**config.mk**
```make
export PLATFORM = asap7
export DESIGN_NAME = call_panel
export DESIGN_NICKNAME = d
export VERILOG_FILES = /design/src/rtl/call_panel_pkg.sv /design/src/rtl/call_debounce.sv /design/src/rtl/call_panel.sv
export SDC_FILE = /design/constraint.sdc
export NUM_CORES = 1
export LEC_CHECK = 0
export BUFFER_PORTS_ARGS = -buffer_cell BUFx2_ASAP7_75t_R
export CAP_MARGIN = 20
export CORE_ASPECT_RATIO = 1.25
export CORE_UTILIZATION = 45
export CORNER = TC
export CTS_BUF_LIST = BUFx4_ASAP7_75t_R BUFx8_ASAP7_75t_R
export DETAILED_ROUTE_END_ITERATION = 6
export PLACE_DENSITY = 0.75
export SYNTH_ARGS = -nofsm -noshare
export SYNTH_HDL_FRONTEND = slang
export SYNTH_SLANG_ARGS = --single-unit
export TNS_END_PERCENT = 20
```
**constraint.sdc**
```tcl
# times in ps, capacitances in fF
create_clock -name clk -period 420 [get_ports clk]
set_input_delay 63 -clock clk [delete_from_list [all_inputs] [get_ports clk]]
set_output_delay 63 -clock clk [all_outputs]
set_load 0.5 [all_outputs]
```
**src/rtl/call_panel_pkg.sv**
```systemverilog
// Shared definitions for the call panel: floor state encoding and floor count.
package call_panel_pkg;

  localparam int NUM_FLOORS = 3;

  typedef enum logic [1:0] {
    IDLE    = 2'b00,
    PENDING = 2'b01,
    SERVE   = 2'b10
  } floor_state_t;

endpackage

```
**src/rtl/call_debounce.sv**
```systemverilog
// Call button debouncer: emits a one-cycle press after DEBOUNCE_CYCLES
// consecutive high samples, once per continuous hold.
module call_debounce #(
  parameter int DEBOUNCE_CYCLES = 4
) (
  input  logic clk,
  input  logic rst,
  input  logic btn,
  output logic press
);

  localparam int CW = $clog2(DEBOUNCE_CYCLES + 1);
  localparam logic [CW-1:0] CNT_MAX  = CW'(DEBOUNCE_CYCLES);
  localparam logic [CW-1:0] CNT_FIRE = CW'(DEBOUNCE_CYCLES - 1);

  logic [CW-1:0] cnt;

  // Saturating at DEBOUNCE_CYCLES keeps the fire compare from matching again
  // until the button has been released.
  always_ff @(posedge clk or posedge rst) begin
    if (rst) begin
      cnt <= '0;
    end else if (!btn) begin
      cnt <= '0;
    end else if (cnt != CNT_MAX) begin
      cnt <= cnt + 1'b1;
    end
  end

  assign press = btn & (cnt == CNT_FIRE);

endmodule

```
**src/rtl/call_panel.sv**
```systemverilog
// Call panel: debounces the floor call buttons, latches request lights and
// holds the car at a served floor for a fixed door dwell.
module call_panel
  import call_panel_pkg::*;
#(
  parameter int DEBOUNCE_CYCLES = 4,
  parameter int DWELL_CYCLES    = 8
) (
  input  logic clk,
  input  logic rst,
  input  logic btn1,
  input  logic btn2,
  input  logic btn3,
  input  logic floor1,
  input  logic floor2,
  input  logic floor3,
  input  logic door,
  input  logic moving,
  output logic led1,
  output logic led2,
  output logic led3,
  output logic hold
);

  localparam int DW = (DWELL_CYCLES > 1) ? $clog2(DWELL_CYCLES) : 1;
  localparam logic [DW-1:0] DWELL_INIT = DW'(DWELL_CYCLES - 1);

  logic [NUM_FLOORS-1:0] btn;
  logic [NUM_FLOORS-1:0] at_floor;
  logic [NUM_FLOORS-1:0] press;
  logic [NUM_FLOORS-1:0] here;
  logic [NUM_FLOORS-1:0] led;
  logic [NUM_FLOORS-1:0] serve;

  assign btn      = {btn3, btn2, btn1};
  assign at_floor = {floor3, floor2, floor1};

  for (genvar i = 0; i < NUM_FLOORS; i++) begin : g_floor
    floor_state_t  state;
    logic [DW-1:0] dwell;

    call_debounce #(
      .DEBOUNCE_CYCLES(DEBOUNCE_CYCLES)
    ) u_debounce (
      .clk  (clk),
      .rst  (rst),
      .btn  (btn[i]),
      .press(press[i])
    );

    assign here[i] = at_floor[i] & door & ~moving;

    // led/serve are kept as flops alongside the state so the outputs never
    // see a path from the car inputs.
    always_ff @(posedge clk or posedge rst) begin
      if (rst) begin
        state    <= IDLE;
        dwell    <= '0;
        led[i]   <= 1'b0;
        serve[i] <= 1'b0;
      end else begin
        case (state)
          IDLE: begin
            if (press[i] && here[i]) begin
              state    <= SERVE;
              dwell    <= DWELL_INIT;
              serve[i] <= 1'b1;
            end else if (press[i]) begin
              state  <= PENDING;
              led[i] <= 1'b1;
            end
          end
          PENDING: begin
            if (here[i]) begin
              state    <= SERVE;
              dwell    <= DWELL_INIT;
              led[i]   <= 1'b0;
              serve[i] <= 1'b1;
            end
          end
          SERVE: begin
            if (!here[i] || dwell == '0) begin
              state    <= IDLE;
              serve[i] <= 1'b0;
            end else begin
              dwell <= dwell - 1'b1;
            end
          end
          default: begin
            state    <= IDLE;
            dwell    <= '0;
            led[i]   <= 1'b0;
            serve[i] <= 1'b0;
          end
        endcase
      end
    end
  end

  assign led1 = led[0];
  assign led2 = led[1];
  assign led3 = led[2];
  assign hold = |serve;

endmodule
```
==> results of run 1 <==
power groups by stage:
stage | clock [mW] | sequential, mW | combinational (mW)
after CTS | 0.0638 | 0.131 | 0.0932
after detailed placement | 0 | 0.133 | 0.0928
after floorplan | 0 | 0.126 | 0.0863
final | 0.0629 | 0.131 | 0.0932
after global placement | 0 | 0.133 | 0.0922
after global routing | 0.0664 | 0.133 | 0.0981
per-layer routing:
| layer | vias to the layer above | wire length (um) | global-route usage, % |
|---|---|---|---|
| M1 | 655 | - | - |
| M2 | 955 | 155 | 11.9 |
| M3 | 67 | 205 | 11.5 |
| M4 | 17 | 24 | 1.99 |
| M5 | 0 | 19 | 2.85 |
| M6 | 0 | 0 | 0 |
| M7 | - | 0 | 0 |
registers in the layout (all words and copies together), names as in the netlist:
signal and cells:
g_floor.u_debounce.cnt 9, led1 1, serve 3, led3 1, g_floor.dwell 9, led2 1
g_floor.state 6
stage by stage:
stage	utilization, %	instances	hold slack (ps)	total power, mW
global route	54.8	278	29.8	0.297
CTS	54.8	278	30.3	0.288
floorplan	-	203	67.2	0.213
finish	54.8	278	30.9	0.287
global placement	53.3	270	68.8	0.225
detailed placement	53.3	270	69.1	0.226
worst min path at each step:
| stage | startpoint | endpoint |
|---|---|---|
| after floorplan | led3 | led3 |
| after global placement | led3 | led3 |
| final | btn2 | g_floor[1].u_debounce.cnt[1] |
| after detailed placement | led3 | led3 |
| after CTS | btn2 | g_floor[1].u_debounce.cnt[2] |
| after global routing | btn2 | g_floor[1].u_debounce.cnt[1] |
logic make-up after synthesis:
family	count (synthesis)	synth area share [%]
AO/OA/AOI/OAI	47	22.5
XOR/XNOR	6	3.82
buffers and inverters	36	7.63
flip-flops	30	45.1
other	1	0.173
AND/OR/NAND/NOR	54	20.8
cells in the final DEF (no fill, tap or decap), drive strengths merged:
cell type and n:
AND4 3, AO21 17, XNOR2 3, AO32 4
OA21 6, AO221 1, OAI21 1, OA221 1
AOI21 1, AOI211 1, OR4 1, OA31 3
NOR2 3, OR2 4, DFFASRHQN 30, TIEHI 30
NOR3 1, NAND2 5, OA211 6, INV 31
AND5 4, OA22 3, AND2 14, XOR2 3
AO211 1, OR3 5, AO22 2, AND3 11
NAND3 3, BUF 20
worst reg2reg max path: stages (launching register included):
cell and delay (ps):
DFFASRHQNx1_ASAP7_75t_R 86, INVx1_ASAP7_75t_R 34, AND5x1_ASAP7_75t_R 49, OA221x2_ASAP7_75t_R 25, OR3x1_ASAP7_75t_R 14
cell type report:
class                   count  share of cell area [%]
multi-input cells         107                    40.3
flip-flops and latches     30                    38.6
well taps                  60                    5.93
inverters                  30                    4.70
tie cells                  30                    4.45
repair buffers             13                    3.21
clock buffers               7                    2.67
clock inverters             1                   0.198
==> reports/qor.tcl, run 1 <==
set qor(fillers) 279
set qor(critical_r2r_launch) {g_floor[1].state[1]}
set qor(chipWidth_um) 8.70
set qor(drt.antenna.violating_nets) 0
set qor(maxCapViolCount) 0
set qor(place.port_buffers) 13
set qor(cts_htree_levels) 2
set qor(post-cts-setup-buffers) 0
set qor(fin_crit_sh_pct) 55.4
set qor(outcome) {completed}
set qor(post_synthesis_async_set_or_reset_flop_share_pct) 100
set qor(die_area_sq_um) 90.2
set qor(power.density_mw_per_mm2) 9740
set qor(dp_hpwl_um) 295
set qor(critPathTopFamily) {flip-flops}
set qor(avgSynthCellArea_sq_um) 0.145
set qor(data_required_time_of_the_worst_path_ps) 357
set qor(achievable-frequency_mhz) 4300
set qor(capturing_point_of_the_worst_reg2reg_path) {g_floor[1].dwell[1]}
set qor(pin_count_of_the_biggest_net_entering_global_routing) 31
set qor(cts.root.buffer_cell) {BUFx4_ASAP7_75t_R}
set qor(antenna_cells_inserted) 0
set qor(rsz0062_at_grt) {false}
set qor(pin_count) 14
set qor(ys_warn_count) 1
set qor(tightest_slew_ps) 255
set qor(cts.reportedPaths.clkPinSlew_ps) 20
set qor(final_cell_area_sq_um) 29.5
set qor(die_height_um) 10.4
set qor(timing_hold_violations_final) 0
set qor(total_wirelength_of_the_detailed_routed_design_um) 404
set qor(max_stage_delay_ps) 63
set qor(drc) 0
set qor(detailroute.via_count) 1694
set qor(cp-start-kind) {flip-flop}
set qor(peakVddDrop_v) 0.00157
set qor(static-leakage-power_nw) 19.2
set qor(post_synth_main_area_contributors) {DFFASRHQNx1_ASAP7_75t_R, AO21x1_ASAP7_75t_R, AND2x2_ASAP7_75t_R}
set qor(pre_cts_slack_ps) 195
set qor(netlist_instances) 174
set qor(synthDominantCellAreaShare_pct) 45.1
set qor(multi_input_area_sq_um) 11.9
set qor(ys_seq_area_share_pct) 45.1
set qor(fp-row-count) 30
set qor(crit_path_end) {hold}
set qor(hold_buffers) 0
set qor(worst-path-buf-inv) 2
set qor(power.clock.fraction_pct) 21.9
set qor(totalNegativeSetupSlack_ps) 0
set qor(p_comb_share_pct) 32.4
set qor(yosys.area.top_type) {DFFASRHQNx1_ASAP7_75t_R}
set qor(gr-total-overflow) 0
set qor(cp.depth) 3
set qor(initialDrtViolationCount) 21
set qor(crit_path_max_fanout) 2
set qor(synthMostInstantiatedCell) {DFFASRHQNx1_ASAP7_75t_R}
set qor(globalplace.congestion) 0.503
set qor(tritoncts_num_sinks) 30
set qor(maximum_root_to_sink_buffer_count) 2
set qor(seq_power_share_pct) 45.7
set qor(crit_chain) {AND3x1 > INVx1 > BUFx2}
set qor(ff2ff_path_depth) 4
set qor(synthToLayoutAreaGrowth_pct) 16.9
set qor(finalNetCount) 227
set qor(routed_via_density) 6.09
set qor(yosys_register_bits) 30
set qor(crit_path_top_delay_cell) {DFFASRHQNx1_ASAP7_75t_R}
set qor(placement.cell_area_sq_um) 28.6
set qor(timing_max_transition_violations_final) 0
set qor(post_cts_resize_count) 0
set qor(p_int_mw) 0.191
set qor(synth_common_cells) {DFFASRHQNx1_ASAP7_75t_R, INVx1_ASAP7_75t_R, AO21x1_ASAP7_75t_R, AND2x2_ASAP7_75t_R, AND3x1_ASAP7_75t_R}
set qor(hold_path.class) {in2reg}
set qor(first_pass_grt_wire_length_um) 673
set qor(cts_tree) {built}
set qor(firstDrtPassIters) 3
set qor(fin_skew_ps) 3.81
set qor(critPathKind) {reg2out}
set qor(first_global_vias) 1578
set qor(final.min_clock_period_ps) 233
set qor(cts_inserted_buffers) 5
set qor(seq_area_sq_um) 11.4
set qor(critical_path_arrival_ps) 170
set qor(synth_flop_cell) {DFFASRHQNx1_ASAP7_75t_R}
set qor(initial_utilization_pct) 46.9
set qor(worst_setup_path_end_kind) {output port}
set qor(worstSkewPairLatency_ps) 54
set qor(yosys_cell_types) 36
set qor(finalSetupViolCount) 0
set qor(relative_slew_slack_pct) 20.3
set qor(rrSetupSlack_ps) 197
set qor(grt_use_total_pct) 5.76
set qor(worst_hold_stages) 2
set qor(synth.cell_area_sq_um) 25.2
set qor(placeableCoreArea_sq_um) 53.8
set qor(final.setup.worst_slack_ps) 187
set qor(power_switching_mw) 0.0958
set qor(critPathLaunch) {serve[2]}
set qor(netSwitchingFraction_pct) 33.4
set qor(fraction_of_final_layout_cells_sized_beyond_drive_strength_1_pct) 33.5
set qor(route.detailed.wl_per_inst_um) 1.45
(Power assumes the default switching activity.)
==> run 2: changes to the inputs <==
--- a/config.mk
+++ b/config.mk
@@ -12,7 +12,7 @@
 export CORNER = TC
 export CTS_BUF_LIST = BUFx4_ASAP7_75t_R BUFx8_ASAP7_75t_R
 export DETAILED_ROUTE_END_ITERATION = 6
-export PLACE_DENSITY = 0.75
+export PLACE_DENSITY = 0.78
 export SYNTH_ARGS = -nofsm -noshare
 export SYNTH_HDL_FRONTEND = slang
 export SYNTH_SLANG_ARGS = --single-unit
==> constraint.sdc (replaced) <==
# times in ps, capacitances in fF
create_clock -name clk -period 200 [get_ports clk]
set_input_delay 30 -clock clk [delete_from_list [all_inputs] [get_ports clk]]
set_output_delay 30 -clock clk [all_outputs]
set_load 0.5 [all_outputs]
==> reports/qor.tcl, run 2 (synthesis results as in run 1) <==
set qor(outcome) {completed} ;# unchanged
set qor(die_area_sq_um) 90.2 ;# unchanged
set qor(gr-total-overflow) 0 ;# unchanged
set qor(mostFrequentLayoutCells) {DFFASRHQNx1_ASAP7_75t_R, TIEHIx1_ASAP7_75t_R, BUFx3_ASAP7_75t_R} ;# was DFFASRHQNx1_ASAP7_75t_R, TIEHIx1_ASAP7_75t_R, INVx1_ASAP7_75t_R
set qor(cts_tree) {built} ;# unchanged
set qor(relative_slew_slack_pct) 71.8 ;# was 20.3%
set qor(initial_utilization_pct) 46.9 ;# unchanged
set qor(dp_hpwl_um) 321 ;# was 295 um
set qor(cts_htree_levels) 2 ;# unchanged
set qor(cts.root.buffer_cell) {BUFx4_ASAP7_75t_R} ;# unchanged
set qor(tightest_slew_ps) 90.4 ;# was 255 ps
set qor(timing_hold_violations_final) 0 ;# unchanged
set qor(rsz0062_at_grt) {true} ;# was false
set qor(place.detailed.instances) 293 ;# was 270
set qor(fin_crit_sh_pct) 99.7
set qor(totalNegativeSetupSlack_ps) 0 ;# unchanged
set qor(power.density_mw_per_mm2) 20000 ;# was 9740 mW/mm^2
set qor(hold_path.class) {in2reg} ;# unchanged
set qor(cts.reportedPaths.clkPinSlew_ps) 19 ;# was 20 ps
set qor(crit_path_max_fanout) 4 ;# was 2
set qor(grt_use_total_pct) 6.37 ;# was 5.76%
set qor(static-leakage-power_nw) 23.5 ;# was 19.2 nW
set qor(achievable-frequency_mhz) 5020
set qor(route.detailed.wl_per_inst_um) 1.41 ;# was 1.45 um
set qor(report.power.total_mw) 0.647 ;# was 0.287 mW
set qor(fraction_of_final_layout_cells_sized_beyond_drive_strength_1_pct) 42.5 ;# was 33.5%
set qor(placeableCoreArea_sq_um) 53.8 ;# unchanged
set qor(timing_max_transition_violations_final) 0 ;# unchanged
set qor(hold-worst-slack_ps) 2.81 ;# was 30.9 ps
set qor(placement.cell_area_sq_um) 30.7 ;# was 28.6 sq um
set qor(fin_skew_ps) 3.45 ;# was 3.81 ps
set qor(place.port_buffers) 13 ;# unchanged
set qor(tritoncts_num_sinks) 30 ;# unchanged
set qor(stdcell_count) 307 ;# was 278
set qor(initialDrtViolationCount) 11 ;# was 21
set qor(ff2ff_path_depth) 4 ;# unchanged
set qor(antenna_cells_inserted) 0 ;# unchanged
set qor(maximum_root_to_sink_buffer_count) 2 ;# unchanged
set qor(first_global_vias) 1728 ;# was 1578
set qor(chipWidth_um) 8.70 ;# unchanged
set qor(total_wirelength_of_the_detailed_routed_design_um) 433 ;# was 404 um
set qor(pin_count) 14 ;# unchanged
set qor(fp-row-count) 30 ;# unchanged
set qor(first_pass_grt_wire_length_um) 760 ;# was 673 um
set qor(worst_setup_path_end_kind) {flip-flop} ;# was output port
set qor(finalNetCount) 257 ;# was 227
set qor(pin_count_of_the_biggest_net_entering_global_routing) 31 ;# unchanged
set qor(detailroute.via_count) 1815 ;# was 1694
set qor(drc) 0 ;# unchanged
set qor(critical_path_arrival_ps) 238 ;# was 170 ps
set qor(cp-start-kind) {flip-flop} ;# unchanged
set qor(worst_hold_stages) 2 ;# unchanged
set qor(final.min_clock_period_ps) 199
set qor(data_required_time_of_the_worst_path_ps) 238 ;# was 357 ps
set qor(finalSetupViolCount) 0 ;# unchanged
set qor(maxCapViolCount) 0 ;# unchanged
set qor(synthToLayoutAreaGrowth_pct) 28.2 ;# was 16.9%
set qor(routed_via_density) 5.91 ;# was 6.09
set qor(largest_registers) {g_floor.dwell (9), g_floor.u_debounce.cnt (9), g_floor.state (6)} ;# unchanged
set qor(final_cell_area_sq_um) 32.3 ;# was 29.5 sq um
set qor(die_height_um) 10.4 ;# unchanged
set qor(peakVddDrop_v) 0.00364 ;# was 0.00157 V
set qor(critPathKind) {reg2reg} ;# was reg2out
set qor(worstSkewPairLatency_ps) 54 ;# about the same
set qor(cts_inserted_buffers) 5 ;# unchanged
set qor(globalplace.congestion) 0.491 ;# was 0.503
set qor(firstDrtPassIters) 2 ;# was 3
set qor(drt.antenna.violating_nets) 0 ;# unchanged
-- run 2: power by group --
part,total [mW],internal (mW),switching [mW]
Sequential,0.255,0.218,0.0373
Combinational,0.272,0.156,0.116
Clock,0.120,0.0626,0.0570
-- run 2: repair_timing --
| action | 4_1_cts | 5_1_grt |
|---|---|---|
| hold buffers | 2 | 0 |
| setup buffers | 1 | 4 |
| setup endpoints to repair | 4 | 7 |
| resized for setup | 1 | 3 |
| pin swaps | 0 | 2 |
| endpoints found under the hold margin | 4 | 0 |
-- run 2: final cells by class --
class                           instances  area [sq um]
Clock buffer                            7         0.714
Fill cell                             284          21.5
Inverter                               30          1.39
Multi-Input combinational cell        107          12.2
Sequential cell                        30          11.4
Tap cell                               60          1.75
Tie cell                               30          1.31
Timing Repair Buffer                   43          3.56
-- run 2: layer usage --
| layer | track usage, % | vias up | wire, um | part of all wire (%) |
|---|---|---|---|---|
| M7 | 0 | - | 0 | 0 |
| M6 | 0 | 0 | 0 | 0 |
| M5 | 2.33 | 0 | 15 | 3.5 |
| M4 | 2.09 | 15 | 35 | 8.1 |
| M3 | 13.3 | 102 | 228 | 53 |
| M2 | 13.3 | 984 | 154 | 36 |
| M1 | - | 714 | - | - |
-- run 2: worst paths after layout --
check                                     from                           end  slack [ps]
hold reg to reg                           led3                          led3          69
setup / recovery           g_floor[0].dwell[1]           g_floor[0].dwell[0]         0.6
min in group asynchronous                  rst  g_floor[1].u_debounce.cnt[1]           8
max in group asynchronous                  rst                          led1         166
hold / removal                            btn3  g_floor[2].u_debounce.cnt[1]           3
setup reg to reg           g_floor[0].dwell[1]           g_floor[0].dwell[0]         0.6
-- run 2: critical path, stage by stage (launching register included) --
cell and delay (ps):
DFFASRHQNx1_ASAP7_75t_R 66, NAND3x1_ASAP7_75t_R 27, AND5x2_ASAP7_75t_R 47, AO21x1_ASAP7_75t_R 22
AO22x2_ASAP7_75t_R 22
-- run 2: per-stage QoR --
stage / setup slack [ps] / util, %
6_report: 0.620 / 60.1
3_3_place_gp: -1.62 / 57.0
3_5_place_dp: -3.32 / 57.0
5_1_grt: -3.46 / 60.1
2_1_floorplan: -3.39 / -
4_1_cts: 0.136 / 59.1
==> run 3: changes to the inputs <==
--- a/config.mk
+++ b/config.mk
@@ -7,12 +7,14 @@
 export LEC_CHECK = 0
 export BUFFER_PORTS_ARGS = -buffer_cell BUFx2_ASAP7_75t_R
 export CAP_MARGIN = 20
+export CELL_PAD_IN_SITES_DETAIL_PLACEMENT = 0
+export CELL_PAD_IN_SITES_GLOBAL_PLACEMENT = 2
 export CORE_ASPECT_RATIO = 1.25
-export CORE_UTILIZATION = 45
+export CORE_UTILIZATION = 38
 export CORNER = TC
 export CTS_BUF_LIST = BUFx4_ASAP7_75t_R BUFx8_ASAP7_75t_R
 export DETAILED_ROUTE_END_ITERATION = 6
-export PLACE_DENSITY = 0.78
+export PLACE_DENSITY = 0.89
 export SYNTH_ARGS = -nofsm -noshare
 export SYNTH_HDL_FRONTEND = slang
 export SYNTH_SLANG_ARGS = --single-unit
==> reports/qor.tcl, run 3 (synthesis results as in run 1) <==
set qor(tritoncts_num_sinks) 30 ;# unchanged
set qor(chipWidth_um) 9.29 ;# was 8.70 um
set qor(worst_setup_path_end_kind) {flip-flop} ;# unchanged
set qor(power.density_mw_per_mm2) 20500 ;# was 20000 mW/mm^2
set qor(die_height_um) 11.1 ;# was 10.4 um
set qor(cts.reportedPaths.clkPinSlew_ps) 19 ;# about the same
set qor(static-leakage-power_nw) 24.3 ;# was 23.5 nW
set qor(outcome) {completed} ;# unchanged
set qor(power.clock.fraction_pct) 22.9 ;# was 18.5%
set qor(maxCapViolCount) 0 ;# unchanged
set qor(die_area_sq_um) 103 ;# was 90.2 sq um
set qor(crit_path_max_fanout) 6 ;# was 4
set qor(final.setup.worst_slack_ps) 2.06 ;# was 0.620 ps
set qor(initial_utilization_pct) 39.1 ;# was 46.9%
set qor(cts_htree_levels) 2 ;# unchanged
set qor(worstSkewPairLatency_ps) 53 ;# was 54 ps
set qor(cp-start-kind) {flip-flop} ;# unchanged
set qor(final_cell_area_sq_um) 33.0 ;# was 32.3 sq um
set qor(route.detailed.wl_per_inst_um) 1.34 ;# was 1.41 um
set qor(timing_max_transition_violations_final) 0 ;# unchanged
set qor(detailroute.via_count) 1746 ;# was 1815
set qor(total_wirelength_of_the_detailed_routed_design_um) 421 ;# was 433 um
set qor(data_required_time_of_the_worst_path_ps) 249 ;# was 238 ps
set qor(initialDrtViolationCount) 21 ;# was 11
set qor(first_pass_grt_wire_length_um) 733 ;# was 760 um
set qor(finalNetCount) 258 ;# was 257
set qor(finalSetupViolCount) 0 ;# unchanged
set qor(layout.core_utilization_pct) 51.1 ;# was 60.1%
set qor(placement.cell_area_sq_um) 31.2 ;# was 30.7 sq um
set qor(relative_slew_slack_pct) 70.9 ;# was 71.8%
set qor(dp_hpwl_um) 322 ;# was 321 um
set qor(fin_crit_sh_pct) 99.0 ;# was 99.7%
set qor(critPathKind) {reg2reg} ;# unchanged
set qor(critPathLaunch) {g_floor[1].state[1]} ;# was g_floor[0].dwell[1]
set qor(pre_cts_slack_ps) -4.12 ;# was -3.32 ps
set qor(globalplace.congestion) 0.499 ;# was 0.491
set qor(drc) 0 ;# unchanged
set qor(timing_hold_violations_final) 0 ;# unchanged
set qor(peakVddDrop_v) 0.00367 ;# was 0.00364 V
set qor(achievable-frequency_mhz) 5050 ;# was 5020 MHz
set qor(hold_path.class) {in2async} ;# was in2reg
set qor(synthToLayoutAreaGrowth_pct) 30.6 ;# was 28.2%
set qor(maximum_root_to_sink_buffer_count) 2 ;# unchanged
set qor(capturing_point_of_the_worst_reg2reg_path) {g_floor[1].dwell[0]} ;# was g_floor[0].dwell[0]
set qor(critical_r2r_launch) {g_floor[1].state[1]} ;# was g_floor[0].dwell[1]
set qor(seq_power_share_pct) 37.4 ;# was 39.5%
set qor(firstDrtPassIters) 4 ;# was 2
set qor(place.port_buffers) 13 ;# unchanged
set qor(fp-row-count) 33 ;# was 30
set qor(cts.root.buffer_cell) {BUFx4_ASAP7_75t_R} ;# unchanged
set qor(antenna_cells_inserted) 0 ;# unchanged
set qor(mostFrequentLayoutCells) {DFFASRHQNx1_ASAP7_75t_R, TIEHIx1_ASAP7_75t_R, INVx1_ASAP7_75t_R, BUFx3_ASAP7_75t_R, AO21x1_ASAP7_75t_R} ;# was DFFASRHQNx1_ASAP7_75t_R, TIEHIx1_ASAP7_75t_R, BUFx3_ASAP7_75t_R
set qor(power_switching_mw) 0.210 ;# about the same
set qor(ff2ff_path_depth) 4 ;# unchanged
set qor(grt_use_total_pct) 5.50 ;# was 6.37%
set qor(gr-total-overflow) 0 ;# unchanged
set qor(rrSetupSlack_ps) 2 ;# was 0.6 ps
set qor(routed_via_density) 5.54 ;# was 5.91
set qor(pin_count_of_the_biggest_net_entering_global_routing) 31 ;# unchanged
set qor(netSwitchingFraction_pct) 31.0 ;# was 32.5%
set qor(critical_path_arrival_ps) 247 ;# was 238 ps
set qor(fin_skew_ps) 2.78 ;# was 3.45 ps
set qor(largest_registers) {g_floor.dwell (9), g_floor.u_debounce.cnt (9), g_floor.state (6)} ;# unchanged
set qor(first_global_vias) 1714 ;# was 1728
set qor(cts_tree) {built} ;# unchanged
set qor(p_comb_share_pct) 39.8 ;# was 42.0%
set qor(tightest_slew_ps) 93.0 ;# was 90.4 ps
set qor(drt.antenna.violating_nets) 0 ;# unchanged
set qor(p_int_mw) 0.466 ;# was 0.437 mW
set qor(cts_inserted_buffers) 5 ;# unchanged
set qor(crit_path_end) {g_floor[1].dwell[0]} ;# was g_floor[0].dwell[0]
set qor(rsz0062_at_grt) {true} ;# unchanged
set qor(placeableCoreArea_sq_um) 64.5 ;# was 53.8 sq um
set qor(pin_count) 14 ;# unchanged
set qor(final.min_clock_period_ps) 198 ;# was 199 ps
set qor(fraction_of_final_layout_cells_sized_beyond_drive_strength_1_pct) 42.6 ;# was 42.5%
## run 3: changes by cell type in the layout (fill, tap and decap cells not counted), sizes merged
cell / change
BUF: +2
## run 3: area by class of cell
class	count	area, sq um
Fill cell	369	31.5
Multi-Input combinational cell	107	12.2
Sequential cell	30	11.4
Timing Repair Buffer	44	3.69
Tap cell	66	1.92
Inverter	30	1.39
Tie cell	30	1.31
Clock buffer	8	1.04
## run 3: power by group through the flow
stage | sequential, mW | clock, mW | combinational [mW]
floorplan | 0.265 | 0 | 0.181
global placement | 0.258 | 0 | 0.260
detailed placement | 0.259 | 0 | 0.260
CTS | 0.255 | 0.157 | 0.267
global route | 0.256 | 0.163 | 0.284
finish | 0.253 | 0.155 | 0.269
## run 3: how the worst min path moves through the flow
stage               slack, ps                            to  startpoint  cells after the start
floorplan                  37  g_floor[0].u_debounce.cnt[1]        btn1                      1
global placement           58  g_floor[0].u_debounce.cnt[2]        btn1                      2
detailed placement         59  g_floor[0].u_debounce.cnt[2]        btn1                      2
CTS                      0.09  g_floor[2].u_debounce.cnt[2]        btn3                      2
global route               10  g_floor[1].u_debounce.cnt[2]         rst                      3
finish                      6  g_floor[1].u_debounce.cnt[2]         rst                      3
## run 3: what timing repair did
action                                  CTS  global route
endpoints found under the setup margin    6             9
cloned                                    0             0
pin swaps                                 3             3
hold buffers                              2             1
gates resized for setup                   3             0
endpoints found under the hold margin     4             1
setup buffers                             1             1
## run 3: stage by stage
stage | hold WS, ps | cells | setup TNS, ps | power [mW]
after global placement | 58.4 | 302 | -2.69 | 0.518
after detailed placement | 58.6 | 302 | -6.94 | 0.519
final | 6.36 | 315 | 0 | 0.676
after floorplan | 36.8 | 203 | -3.39 | 0.446
after CTS | 0.0923 | 313 | -0.293 | 0.678
after global routing | 9.55 | 315 | -10.9 | 0.703
## run 3: worst max-delay path, stage by stage (launching register included)
cell and delay [ps]:
DFFASRHQNx1_ASAP7_75t_R 79, BUFx3_ASAP7_75t_R 31, OR2x2_ASAP7_75t_R 23, OA211x2_ASAP7_75t_R 34
OA22x2_ASAP7_75t_R 26
## run 3: metal layers
layer,part of all wire (%),routed length [um],vias to the layer above,track usage [%]
M1,-,-,717,-
M2,39,163,961,11.3
M3,53,222,52,11.6
M4,5.0,21,16,1.66
M5,3.3,14,0,2.14
M6,0,0,0,0
M7,0,0,-,0
